File: config.mk
export PLATFORM = ihp-sg13g2
export DESIGN_NAME = komut_sequencer
export DESIGN_NICKNAME = d
export VERILOG_FILES = /design/src/rtl/komut_sequencer.sv
export SDC_FILE = /design/constraint.sdc
export NUM_CORES = 1
export LEC_CHECK = 0
export BUFFER_PORTS_ARGS = -buffer_cell sg13g2_buf_1
export CAP_MARGIN = 15
export CORE_MARGIN = 20
export CORE_UTILIZATION = 57
export CTS_BUF_LIST = sg13g2_buf_4 sg13g2_buf_8 sg13g2_buf_16
export DETAILED_ROUTE_END_ITERATION = 8
export PLACE_DENSITY = 0.94
export SYNTH_ARGS = -nofsm -noshare
export SYNTH_HDL_FRONTEND = slang
export SYNTH_SLANG_ARGS = --single-unit
export TNS_END_PERCENT = 30
File: constraint.sdc
create_clock -name clk -period 4.9 [get_ports clk]
set_clock_uncertainty 0.1 [all_clocks]
set_input_delay 0 -clock clk [delete_from_list [all_inputs] [get_ports clk]]
set_output_delay 0 -clock clk [all_outputs]
set_load 0.01 [all_outputs]
File: src/rtl/komut_sequencer.sv
// Purpose: multi-cycle FETCH/DECODE/EXECUTE/WRITEBACK control sequencer that owns pc, the instruction register and rf write enable.
// Latency: 4 cycles per instruction when imem_ack arrives in the first FETCH cycle, plus 1 cycle for each extra FETCH wait cycle.
// Backpressure: imem_req and imem_addr are held until imem_ack; no ack within TIMEOUT FETCH cycles sets sticky hata and halts.
module komut_sequencer #(
    parameter logic [31:0] RESET_PC = 32'h0000_0000,
    parameter int          TIMEOUT  = 16
) (
    input  logic        clk,
    input  logic        reset,
    input  logic        start,
    output logic        imem_req,
    output logic [31:0] imem_addr,
    input  logic        imem_ack,
    input  logic [31:0] imem_rdata,
    output logic [31:0] komut,
    input  logic        hata_d,
    input  logic        hata_e,
    input  logic [31:0] alu_sonuc,
    input  logic [31:0] imm,
    output logic [31:0] pc,
    output logic        ex_en,
    output logic        rf_we,
    output logic        halted,
    output logic        hata,
    output logic [31:0] retired
);

    typedef enum logic [2:0] {
        S_IDLE      = 3'd0,
        S_FETCH     = 3'd1,
        S_DECODE    = 3'd2,
        S_EXECUTE   = 3'd3,
        S_WRITEBACK = 3'd4,
        S_HALT      = 3'd5
    } state_t;

    localparam logic [6:0] OP_R       = 7'b0000001;
    localparam logic [6:0] OP_I       = 7'b0000011;
    localparam logic [6:0] OP_U       = 7'b0000111;
    localparam logic [6:0] OP_B       = 7'b0001111;
    localparam logic [7:0] TIMEOUT_C  = 8'(TIMEOUT);

    state_t      state_q, state_d;
    logic [31:0] pc_q, pc_d;
    logic [31:0] komut_q, komut_d;
    logic [7:0]  wait_q, wait_d;
    logic [31:0] retired_q, retired_d;
    logic        sticky_hata_q, sticky_hata_d;
    logic        taken_q, taken_d;
    logic        writes_rf;

    // Only the branch condition bit of the ALU result matters to the sequencer.
    logic unused_alu_bits;
    assign unused_alu_bits = ^alu_sonuc[31:1];

    // Opcodes that produce a register result; branches and anything else never write.
    assign writes_rf = (komut_q[6:0] == OP_R) || (komut_q[6:0] == OP_I) || (komut_q[6:0] == OP_U);

    // Next-state and datapath-register updates for each sequencer step.
    always_comb begin
        state_d       = state_q;
        pc_d          = pc_q;
        komut_d       = komut_q;
        wait_d        = wait_q;
        retired_d     = retired_q;
        sticky_hata_d = sticky_hata_q;
        taken_d       = taken_q;
        unique case (state_q)
            S_IDLE: begin
                if (start) begin
                    wait_d  = 8'd0;
                    state_d = S_FETCH;
                end
            end
            S_FETCH: begin
                // An ack on the cycle the counter would reach TIMEOUT still wins.
                if (imem_ack) begin
                    komut_d = imem_rdata;
                    state_d = S_DECODE;
                end else begin
                    wait_d = wait_q + 8'd1;
                    if (wait_q + 8'd1 == TIMEOUT_C) begin
                        sticky_hata_d = 1'b1;
                        state_d       = S_HALT;
                    end
                end
            end
            S_DECODE: begin
                if (hata_d) begin
                    sticky_hata_d = 1'b1;
                    state_d       = S_HALT;
                end else begin
                    state_d = S_EXECUTE;
                end
            end
            S_EXECUTE: begin
                if (hata_e) begin
                    sticky_hata_d = 1'b1;
                    state_d       = S_HALT;
                end else begin
                    taken_d = (komut_q[6:0] == OP_B) && alu_sonuc[0];
                    state_d = S_WRITEBACK;
                end
            end
            S_WRITEBACK: begin
                pc_d      = taken_q ? (pc_q + imm) : (pc_q + 32'd4);
                retired_d = retired_q + 32'd1;
                wait_d    = 8'd0;
                state_d   = S_FETCH;
            end
            S_HALT: begin
                state_d = S_HALT;
            end
            default: begin
                state_d = S_IDLE;
            end
        endcase
    end

    // State and datapath registers; reset aborts any instruction in flight.
    always_ff @(posedge clk or negedge reset) begin
        if (!reset) begin
            state_q       <= S_IDLE;
            pc_q          <= RESET_PC;
            komut_q       <= 32'd0;
            wait_q        <= 8'd0;
            retired_q     <= 32'd0;
            sticky_hata_q <= 1'b0;
            taken_q       <= 1'b0;
        end else begin
            state_q       <= state_d;
            pc_q          <= pc_d;
            komut_q       <= komut_d;
            wait_q        <= wait_d;
            retired_q     <= retired_d;
            sticky_hata_q <= sticky_hata_d;
            taken_q       <= taken_d;
        end
    end

    assign imem_req  = (state_q == S_FETCH);
    assign imem_addr = pc_q;
    assign ex_en     = (state_q == S_EXECUTE);
    assign rf_we     = (state_q == S_WRITEBACK) && writes_rf;
    assign halted    = (state_q == S_HALT);
    assign hata      = sticky_hata_q;
    assign komut     = komut_q;
    assign pc        = pc_q;
    assign retired   = retired_q;

endmodule

Word level (Yosys, flattened, before mapping)
Cells that the tools add are included.
W data, S select, Z words.
- add/sub/neg operators: 4
- equal/unequal tests: 16
- muxes and demuxes: 15
- bitwise gates (word level): 1
- reduce and logical (&&, ||, !) cells: 12
- operator list (kind ; number):
    $add A32 B1 Y32 const B ; 1
    $add A32 B3 Y32 const B ; 1
    $add A32 B32 Y32 ; 1
    $mux W32 ; 1
    $pmux W8 S3 ; 1
    $pmux W3 S6 ; 1
    $mux W8 ; 2
    $mux W3 ; 4
    $add A8 B1 Y8 const B ; 1
    $eq A8 B5 Y1 const B ; 1
    $ne A2 B2 Y1 const B ; 4
    $eq A7 B1 Y1 const B ; 1
    $eq A7 B2 Y1 const B ; 1
    $eq A7 B3 Y1 const B ; 1
    $eq A7 B4 Y1 const B ; 1
    $eq A3 B2 Y1 const B ; 2
    $eq A3 B3 Y1 const B ; 2
    $reduce_and A2 Y1 ; 3
    $reduce_bool A3 Y1 ; 2
    $mux W1 ; 5
    $reduce_and A5 Y1 ; 1
    $eq A3 B1 Y1 const B ; 1
    $logic_not A3 Y1 ; 1
    $ne A3 B1 Y1 const B ; 1
    other kinds (6) ; 8
- bits in registers: 109
- input port bits: 102
- output and inout bits: 133

Depth between registers and ports, before layout
Gate-level depths: netlist of run 1.
- depth in word-level cells: 5
- gate-level depth with buffers: 19

Worst setup path after synthesis of run 1
OpenSTA, ideal clock, no wires.
- path type: reg2reg
- from: reg state_q[1]
- to: reg retired_q[31], in the netlist retired[31]
- setup time: 123 ps
- arrival time: 2615 ps
- data required time: 4677 ps
- slack: 2062 ps
- stages on the path, launching flop included: 20
- buffers on the path: 4
- period minus slack after synthesis: 2838 ps
- cells stage by stage: dfrbpq_1 buf_8 nand2b_2 nand2b_2 buf_4 nor3_2 nand4_1 nor2_2 and4_1 buf_2 and4_1 buf_8 and4_2 nand3_1 nor2_2 and4_2 nand3_1 nor2_2 nand3_1 xnor2_1
- cells in the longest elaborated chain, start to end: 1
- RTL lines (item ; line ; text):
    start, declared ; 43 ; state_t state_q, state_d;
    start signal, assigned ; 131 ; state_q <= state_d;
    $eq A3 B3 Y1 ; 68 ; unique case (state_q)
    end signal, assigned ; 135 ; retired_q <= retired_d;
    end, declared ; 47 ; logic [31:0] retired_q, retired_d;
No other way between the ends.
A chain may end at the register's enable or synchronous reset.

Worst setup path after layout of run 1
- from: reg pc_q[0], in the netlist imem_addr[0]
- to: reg pc_q[31], in the netlist imem_addr[31]
- cells in the longest elaborated chain, start to end: 2
- elaborated cells between the ends (all ways): 3
- RTL lines (item ; line ; text):
    start, declared ; 44 ; logic [31:0] pc_q, pc_d;
    start signal, assigned ; 132 ; pc_q <= pc_d;
    $add A32 B3 Y32 or $add A32 B32 Y32 (tied branches) ; 106 ; pc_d = taken_q ? (pc_q + imm) : (pc_q + 32'd4);
    $mux W32 (*) ; 106 ;
Every way passes the cells marked *; elsewhere a longest branch is shown, timed or not.

==> results of run 1 <==
-- registers in the layout, indices dropped and copies added, names as in the netlist --
name / flops
hata: 1
imem_addr: 32
komut: 32
retired: 32
state_q: 3
taken_q: 1
wait_q: 8
-- metal layers --
metal   global-route usage (%)  share of wire (%)  vias to the layer above
Metal2                   29.42                 55                     2785
Metal1                       -                  -                     3102
Metal3                   14.96                 39                      250
Metal4                  0.4251                5.4                        3
Metal5                       0              0.094                        -
-- cell type report --
class,count,area share (%)
Sequential cell,109,36.10
Timing Repair Buffer,311,18.57
Inverter,27,0.9935
Multi-Input combinational cell,529,39.16
Clock inverter,3,0.1104
Clock buffer,17,5.066
-- report_power, final --
group	switching, mW	internal [mW]
Combinational	0.395	0.335
Clock	0.255	0.490
Sequential	0.108	1.48
Total	0.758	2.30
-- kinds of logic (layout without fill, tap and decap cells) --
| kind of cell | Yosys count | in the layout | synth area share [%] |
|---|---|---|---|
| and+or+nand+nor | 276 | 276 | 21.05 |
| AOI/OAI and AO/OA | 126 | 126 | 10.81 |
| muxes | 38 | 38 | 5.763 |
| buffers and inverters | 110 | 358 | 6.946 |
| DFF | 109 | 109 | 44.63 |
| xor gates and xnor gates | 89 | 89 | 10.80 |
-- worst reg2reg max path, stage by stage, from the launching register on --
cell and delay, ns:
dfrbpq_1 0.22, a21o_1 0.14, a221oi_1 0.21, nor2_1 0.14, a221oi_1 0.16, buf_1 0.21
nor4_2 0.13, o21ai_1 0.18, a221oi_1 0.13, nor3_1 0.26, a21o_1 0.20, a221oi_1 0.13
nor4_2 0.38, nor3_1 0.12, nor3_1 0.20, mux2_1 0.15, nand4_1 0.10
-- worst max path at each step --
stage	depth (start not counted)	to	slack, ns	start
floorplan	19	retired[31]$_DFFE_PN0P_	2.06	state_q[1]$_DFFE_PN0P_
global placement	16	imem_addr[31]$_DFFE_PN0P_	1.77	imem_addr[0]$_DFFE_PN0P_
detailed placement	16	imem_addr[31]$_DFFE_PN0P_	1.68	imem_addr[0]$_DFFE_PN0P_
CTS	16	imem_addr[31]$_DFFE_PN0P_	1.66	imem_addr[0]$_DFFE_PN0P_
global route	16	imem_addr[31]$_DFFE_PN0P_	1.37	imem_addr[0]$_DFFE_PN0P_
finish	16	imem_addr[31]$_DFFE_PN0P_	1.61	imem_addr[0]$_DFFE_PN0P_
-- cell usage in the layout (no fill, tap or decap), types with 2 or more instances in the layout --
cell and count:
nand2b_2 2, a21o_1 20, inv_1 30, and2_1 12, and4_2 2, dlygate4sd3_1 54, nor4_2 2, and4_1 12
xor2_1 29, a221oi_1 11, nor2_1 56, nor3_1 20, mux2_1 38, o21ai_1 46, xnor2_1 60, nand3_1 32
a21oi_1 39, nand2_1 71, nand3b_1 5, nand4_1 15, nor4_1 7, or2_1 12, nor2_2 4, or3_1 5
and3_1 6, nand2b_1 4, a22oi_1 10, or4_1 3, dfrbpq_1 109, nor2b_1 5, buf_1 257, buf_16 16
==> key figures, run 1 <==
Outcome
  – Status: finished, violations left
  – Failing checks: max-fanout violations

Routing
  – Vias per std cell: 6.165
  – DR WL Metal4: 1.507 mm
  – Post-Route WL: 27.69 mm
  – Post-DRT Antenna Nets: 0
  – Metal3 WL post-DR: between 10 and 15 mm
  – Remaining DRCs: 0
  – Initial DRC Count: slightly above 500
  – WL/cell: 27.80 µm
  – Wire length on Metal2: about 15 mm
  – Routed via count: 6140
  – Drt first pass iters: 5

Global routing
  – Grt total ovfl: 0
  – First-pass GRT wire length: 42.18 mm
  – Gr usage total: a little over a tenth
  – Pin count of the biggest net entering global routing: 17
  – Number of global-route vias before repair: 6002
  – Initial antenna violation count: 0

Yosys
  – Leading area contributor after synthesis: dfrbpq_1
  – Ys flop type: dfrbpq_1
  – Most frequent cells after synthesis: dfrbpq_1 (109), buf_1 (72), nand2_1 (71), xnor2_1 (60), nor2_1 (56)
  – Synth cell types: 34
  – Top-area cell type share of the netlist area: 44.63%
  – Synth top area cells: dfrbpq_1 (45%), xnor2_1 (7.3%), mux2_1 (5.8%)
  – Count leader, synth: dfrbpq_1
  – Syn Area/Cell: 15.99 µm²
  – Post-synthesis sequential area ratio: between 40 and 50%
  – Mapped Area: 11960 µm²
  – Post-Syn Nets: between 800 and 900
  – Synth Register Bits: about 110
  – Mapped Cells: 748
  – Yosys warns: 1

Clock network
  – Reg clk slew, reported paths: 0.03 ns
  – TritonCTS clock tree: done
  – # H-tree levels: 4
  – Clock sink count: 109
  – Cts hold-fix bufs: 54
  – CTS Buf Count: 17
  – Clock Latency Late Sink: 0.29 ns
  – Post-CTS resize count: 0
  – Post-CTS setup buffers: 0
  – Clock Tree Buf Depth: 2
  – Clock Tree Root: buf_8

Floorplan
  – Tapcell Cnt: 0
  – Die Width: 184.9 µm
  – Core Area: 20210 µm²
  – Chip height: 184.9 µm
  – # rows: 37
  – Initial Utilization: 59.21%
  – Die area: 34180 µm²
  – Number of I/O pins: around 240

Final layout
  – Final core utilization: 73.21%
  – Fin cells: 996
  – Fin area: about 15000 µm²
  – Flip-flop and latch area: 5340 µm²
  – Net count reported at finish: about 1100
  – Share of cells above drive strength 1: under 10%
  – Fill cell count: 875
  – Area occupied by multi-input gates: 5793 µm²
  – Number of diodes: 0
  – P&R area growth vs syn: 23.64%

STA
  – Count of final hold-check violations: 0
  – Fin crit share: 67.21%
  – RSZ-0062 raised after global routing: false
  – Worst slew pin tran: 0.3864 ns
  – F_max: 303.6 MHz
  – Min Tclk post-route: 3.293 ns
  – Setup TNS: 0 ns
  – Slew headroom: 84.59%
  – Final hold slack: 0.02596 ns
  – PnR worst setup slack: 1.607 ns
  – Endpoints failing setup: 0
  – Max-fanout violation count: 1
  – Max-slew violations: 0

Critical path
  – WP data required: 4.95 ns
  – Worst EP arrival: 3.35 ns
  – Largest delay contributor family on the critical path: simple AND/OR/NAND/NOR gates
  – Reg2Reg Depth: 16
  – Crit-path slowest cell: nor4_2
  – Worst-path cell chain: a21o_1, a221oi_1, nor2_1, a221oi_1, buf_1, nor4_2, o21ai_1, a221oi_1, nor3_1, a21o_1, a221oi_1, nor4_2, nor3_1, nor3_1, mux2_1, nand4_1
  – Reg2reg setup slack: about 1.6 ns
  – Startpoint class of the critical path: flip-flop
  – Crit path buf inv count: 1
  – Setup crit end kind: flip-flop
  – R2r endpoint: imem_addr[31]$_DFFE_PN0P_
  – Most common cell on crit path: a221oi_1
  – Peak per-stage delay on the critical path: 0.38 ns
  – RR Startpoint: imem_addr[0]$_DFFE_PN0P_
  – Worst Setup Path Type: reg -> reg
  – Max FO, Critical Path: 8

Flow run
  – Max cap viols: 0

Placed design
  – IO buf count: 203
  – GP Congestion: around 0.57
  – Post-placement cell area: 13150 µm²
  – Inst Count DP: around 920
  – DP Worst Slack: 1.675 ns
  – DPL Wire Length: approximately 20 mm

Hold path
  – Worst Hold Class: in -> reg
  – Hold Crit Endpoint: imem_addr[16]$_DFFE_PN0P_
  – Hold Path Depth: 5
  – Beginning of the worst hold path: imm[16]

Pwr
  – P_leak: 445.0 nW
  – Power after layout: 3.064 mW
  – P per Cell Area: 207.1 nW/µm²
  – Peak VDD IR: approximately 2.3 mV
Note: power is estimated with default switching activity, not from simulation.
==> run 2: changes to the inputs <==
--- a/config.mk
+++ b/config.mk
@@ -8,10 +8,10 @@
 export BUFFER_PORTS_ARGS = -buffer_cell sg13g2_buf_1
 export CAP_MARGIN = 15
 export CORE_MARGIN = 20
-export CORE_UTILIZATION = 57
+export CORE_UTILIZATION = 53
 export CTS_BUF_LIST = sg13g2_buf_4 sg13g2_buf_8 sg13g2_buf_16
 export DETAILED_ROUTE_END_ITERATION = 8
-export PLACE_DENSITY = 0.94
+export PLACE_DENSITY = 0.89
 export SYNTH_ARGS = -nofsm -noshare
 export SYNTH_HDL_FRONTEND = slang
 export SYNTH_SLANG_ARGS = --single-unit
==> constraint.sdc (replaced) <==
create_clock -name clk -period 3.2 [get_ports clk]
set_clock_uncertainty 0.1 [all_clocks]
set_input_delay 0 -clock clk [delete_from_list [all_inputs] [get_ports clk]]
set_output_delay 0 -clock clk [all_outputs]
set_load 0.01 [all_outputs]
==> run 2 against run 1 <==
The flow still finishes with violations (max-fanout violations). Count of clock-buffer cells in the layout unchanged. Sequential power rose by 53%. Non-clock buffer count increased by 6. Register-to-register slack lost 1.4 ns. Final area up 0.44%. Die area increased by 5.9%.
==> key figures, run 2 (synthesis gave the netlist of run 1 again) <==
Outcome
  – Status: finished, violations left (unchanged)
  – Failing checks: max-fanout violations (unchanged)

Placed design
  – GP Congestion: 0.5947 (was 0.5746)
  – IO buf count: 203 (unchanged)
  – DPL Wire Length: 19.92 mm (was 20.04 mm)

STA
  – Max-fanout violation count: 1 (unchanged)
  – Fin crit share: 92.93% (was 67.21%)
  – RSZ-0062 raised after global routing: true (was false)
  – F_max: 336.3 MHz (was 303.6 MHz)
  – Min Tclk post-route: 2.974 ns (was 3.293 ns)
  – Count of final hold-check violations: 0 (unchanged)
  – Slew headroom: 87.72% (was 84.59%)
  – Max-slew violations: 0 (unchanged)
  – Setup TNS: 0 ns (unchanged)
  – Endpoints failing setup: 0 (unchanged)
  – Worst slew pin tran: 0.3079 ns (was 0.3864 ns)

Hold path
  – Hold Path Depth: 6 (was 5)
  – Worst Hold Class: in -> reg (unchanged)

Clock network
  – Clock Latency Late Sink: 0.29 ns (about the same)
  – # H-tree levels: 4 (unchanged)
  – Clock Tree Buf Depth: 2 (unchanged)
  – TritonCTS clock tree: done (unchanged)
  – Clock Tree Root: buf_8 (unchanged)
  – CTS Buf Count: 17 (unchanged)
  – Clock sink count: 109 (unchanged)
  – Reg clk slew, reported paths: 0.03 ns (about the same)

Critical path
  – Worst-path cell chain: nand2b_2, nand2b_2, nor3_2, nand4_1, nor2_2, and4_1, and4_1, and4_2, nand3_1, nor2_2, and4_2, nand3_1, nor2_2, nand3_1, xnor2_1 (was a21o_1, a221oi_1, nor2_1, a221oi_1, buf_1, nor4_2, o21ai_1, a221oi_1, nor3_1, a21o_1, a221oi_1, nor4_2, nor3_1, nor3_1, mux2_1, nand4_1)
  – Peak per-stage delay on the critical path: 0.24 ns (was 0.38 ns)
  – Reg2Reg Depth: 15 (was 16)
  – WP data required: 3.27 ns (was 4.95 ns)
  – Setup crit end kind: flip-flop (unchanged)
  – Crit-path slowest cell: dfrbpq_1 (was nor4_2)
  – Startpoint class of the critical path: flip-flop (unchanged)
  – Max FO, Critical Path: 6 (was 8)
  – Worst Setup Path Type: reg -> reg (unchanged)
  – Worst EP arrival: 3.05 ns (was 3.35 ns)

Final layout
  – Most frequent cells in the layout: buf_1 (259), dfrbpq_1 (109), nand2_1 (71) (was buf_1 (257), dfrbpq_1 (109), nand2_1 (71))
  – Net count reported at finish: 1103 (was 1097)
  – Number of diodes: 0 (unchanged)
  – Fill cell count: 1024 (was 875)
  – P&R area growth vs syn: 24.19% (was 23.64%)
  – Share of cells above drive strength 1: 3.194% (was 2.811%)
  – Commonest non-fill, non-tap cell in the layout: buf_1 (unchanged)

Pwr
  – Power after layout: 4.684 mW (was 3.064 mW)
  – P per Cell Area: 315.3 nW/µm² (was 207.1 nW/µm²)
  – P_leak: 557.8 nW (was 445.0 nW)
  – Peak VDD IR: 4.089 mV (was 2.306 mV)

Global routing
  – Number of global-route vias before repair: 5970 (was 6002)
  – Initial antenna violation count: 0 (unchanged)
  – Pin count of the biggest net entering global routing: 17 (unchanged)
  – Grt total ovfl: 0 (unchanged)
  – First-pass GRT wire length: 41.67 mm (was 42.18 mm)
  – Gr usage total: 9.978% (was 10.76%)

Routing
  – Routed via count: 6079 (was 6140)
  – Wire length on Metal2: 14.54 mm (was 15.30 mm)
  – Vias per std cell: 6.067 (was 6.165)
  – Post-Route WL: 27.21 mm (was 27.69 mm)
  – Drt first pass iters: 5 (unchanged)
  – Post-DRT Antenna Nets: 0 (unchanged)
  – Initial DRC Count: 331 (was 503)
  – Remaining DRCs: 0 (unchanged)
  – DR WL Metal4: 1.548 mm (was 1.507 mm)
  – WL/cell: 27.16 µm (was 27.80 µm)
  – Metal3 WL post-DR: 11.13 mm (was 10.85 mm)

Floorplan
  – Core Area: 22080 µm² (was 20210 µm²)
  – Tapcell Cnt: 0 (unchanged)
  – # rows: 39 (was 37)
  – Number of I/O pins: 235 (unchanged)
  – Chip height: 190.2 µm (was 184.9 µm)
  – Die area: 36190 µm² (was 34180 µm²)
  – Die Width: 190.2 µm (was 184.9 µm)
  – Initial Utilization: 54.19% (was 59.21%)

Flow run
  – Max cap viols: 0 (unchanged)
[run 2: cell count changes in the layout (fill, tap and decap cells not counted), sizes merged]
| cell | change |
|---|---|
| dlygate4sd3 | +1 |
| buf | +5 |
[run 2: worst paths after layout]
| kind | from | slack (ns) | end |
|---|---|---|---|
| min in group asynchronous | reset | 0.30 | komut[2]$_DFFE_PN0P_ |
| worst max register to register | state_q[2]$_DFFE_PN0P_ | 0.23 | retired[31]$_DFFE_PN0P_ |
| worst min register to register | retired[31]$_DFFE_PN0P_ | 0.18 | retired[31]$_DFFE_PN0P_ |
| worst min-delay path | imm[10] | 0.01 | imem_addr[10]$_DFFE_PN0P_ |
| worst max-delay path | state_q[2]$_DFFE_PN0P_ | 0.23 | retired[31]$_DFFE_PN0P_ |
| max in group asynchronous | reset | 1.82 | imem_addr[28]$_DFFE_PN0P_ |
[run 2: worst max-delay path: cells and delay by family, from the launching register on]
family | cells | cell delay [ns]
DFF | 1 | 0.24
xor gates and xnor gates | 1 | 0.10
and+or+nand+nor | 14 | 2.41
[run 2: through the flow]
stage	std cells	hold slack [ns]	util, %	setup slack [ns]	instance area [µm²]
6_report	1002	0.009787	67.30	0.2262	14860
5_1_grt	1002	0.01272	67.30	-0.02230	14860
4_1_cts	998	0.0003362	67.13	0.07859	14820
3_5_place_dp	923	0.09278	59.59	0.09032	13160
3_3_place_gp	923	0.08919	59.59	0.1971	13160
2_1_floorplan	748	-0.002992	-	0.3618	11960
[run 2: cell type report]
class / count / area [µm²] / area share, %
clock buffers: 17 / 749.3 / 5.043
flip-flops and latches: 109 / 5340 / 35.94
repair buffers: 317 / 2805 / 18.88
multi-input cells: 529 / 5801 / 39.04
inverters: 27 / 147.0 / 0.9891
clock inverters: 3 / 16.33 / 0.1099
[run 2: power by group]
part           internal, mW  total [mW]  switching, mW
Combinational         0.516        1.11          0.590
Clock                 0.751        1.14          0.389
Sequential             2.27        2.44          0.172
Total                  3.53        4.68           1.15
[run 2: repair_timing]
| item | 4_1_cts | 5_1_grt |
|---|---|---|
| resized for setup | 0 | 1 |
| hold buffers | 55 | 0 |
| hold endpoints to repair | 51 | 0 |
| endpoints found under the setup margin | 0 | 5 |
| setup buffers | 0 | 4 |
[run 2: metal layers]
layer,global-route usage (%),part of all wire (%)
Metal3,14.36,41
Metal5,0,0
Metal2,26.47,53
Metal4,0.5690,5.7
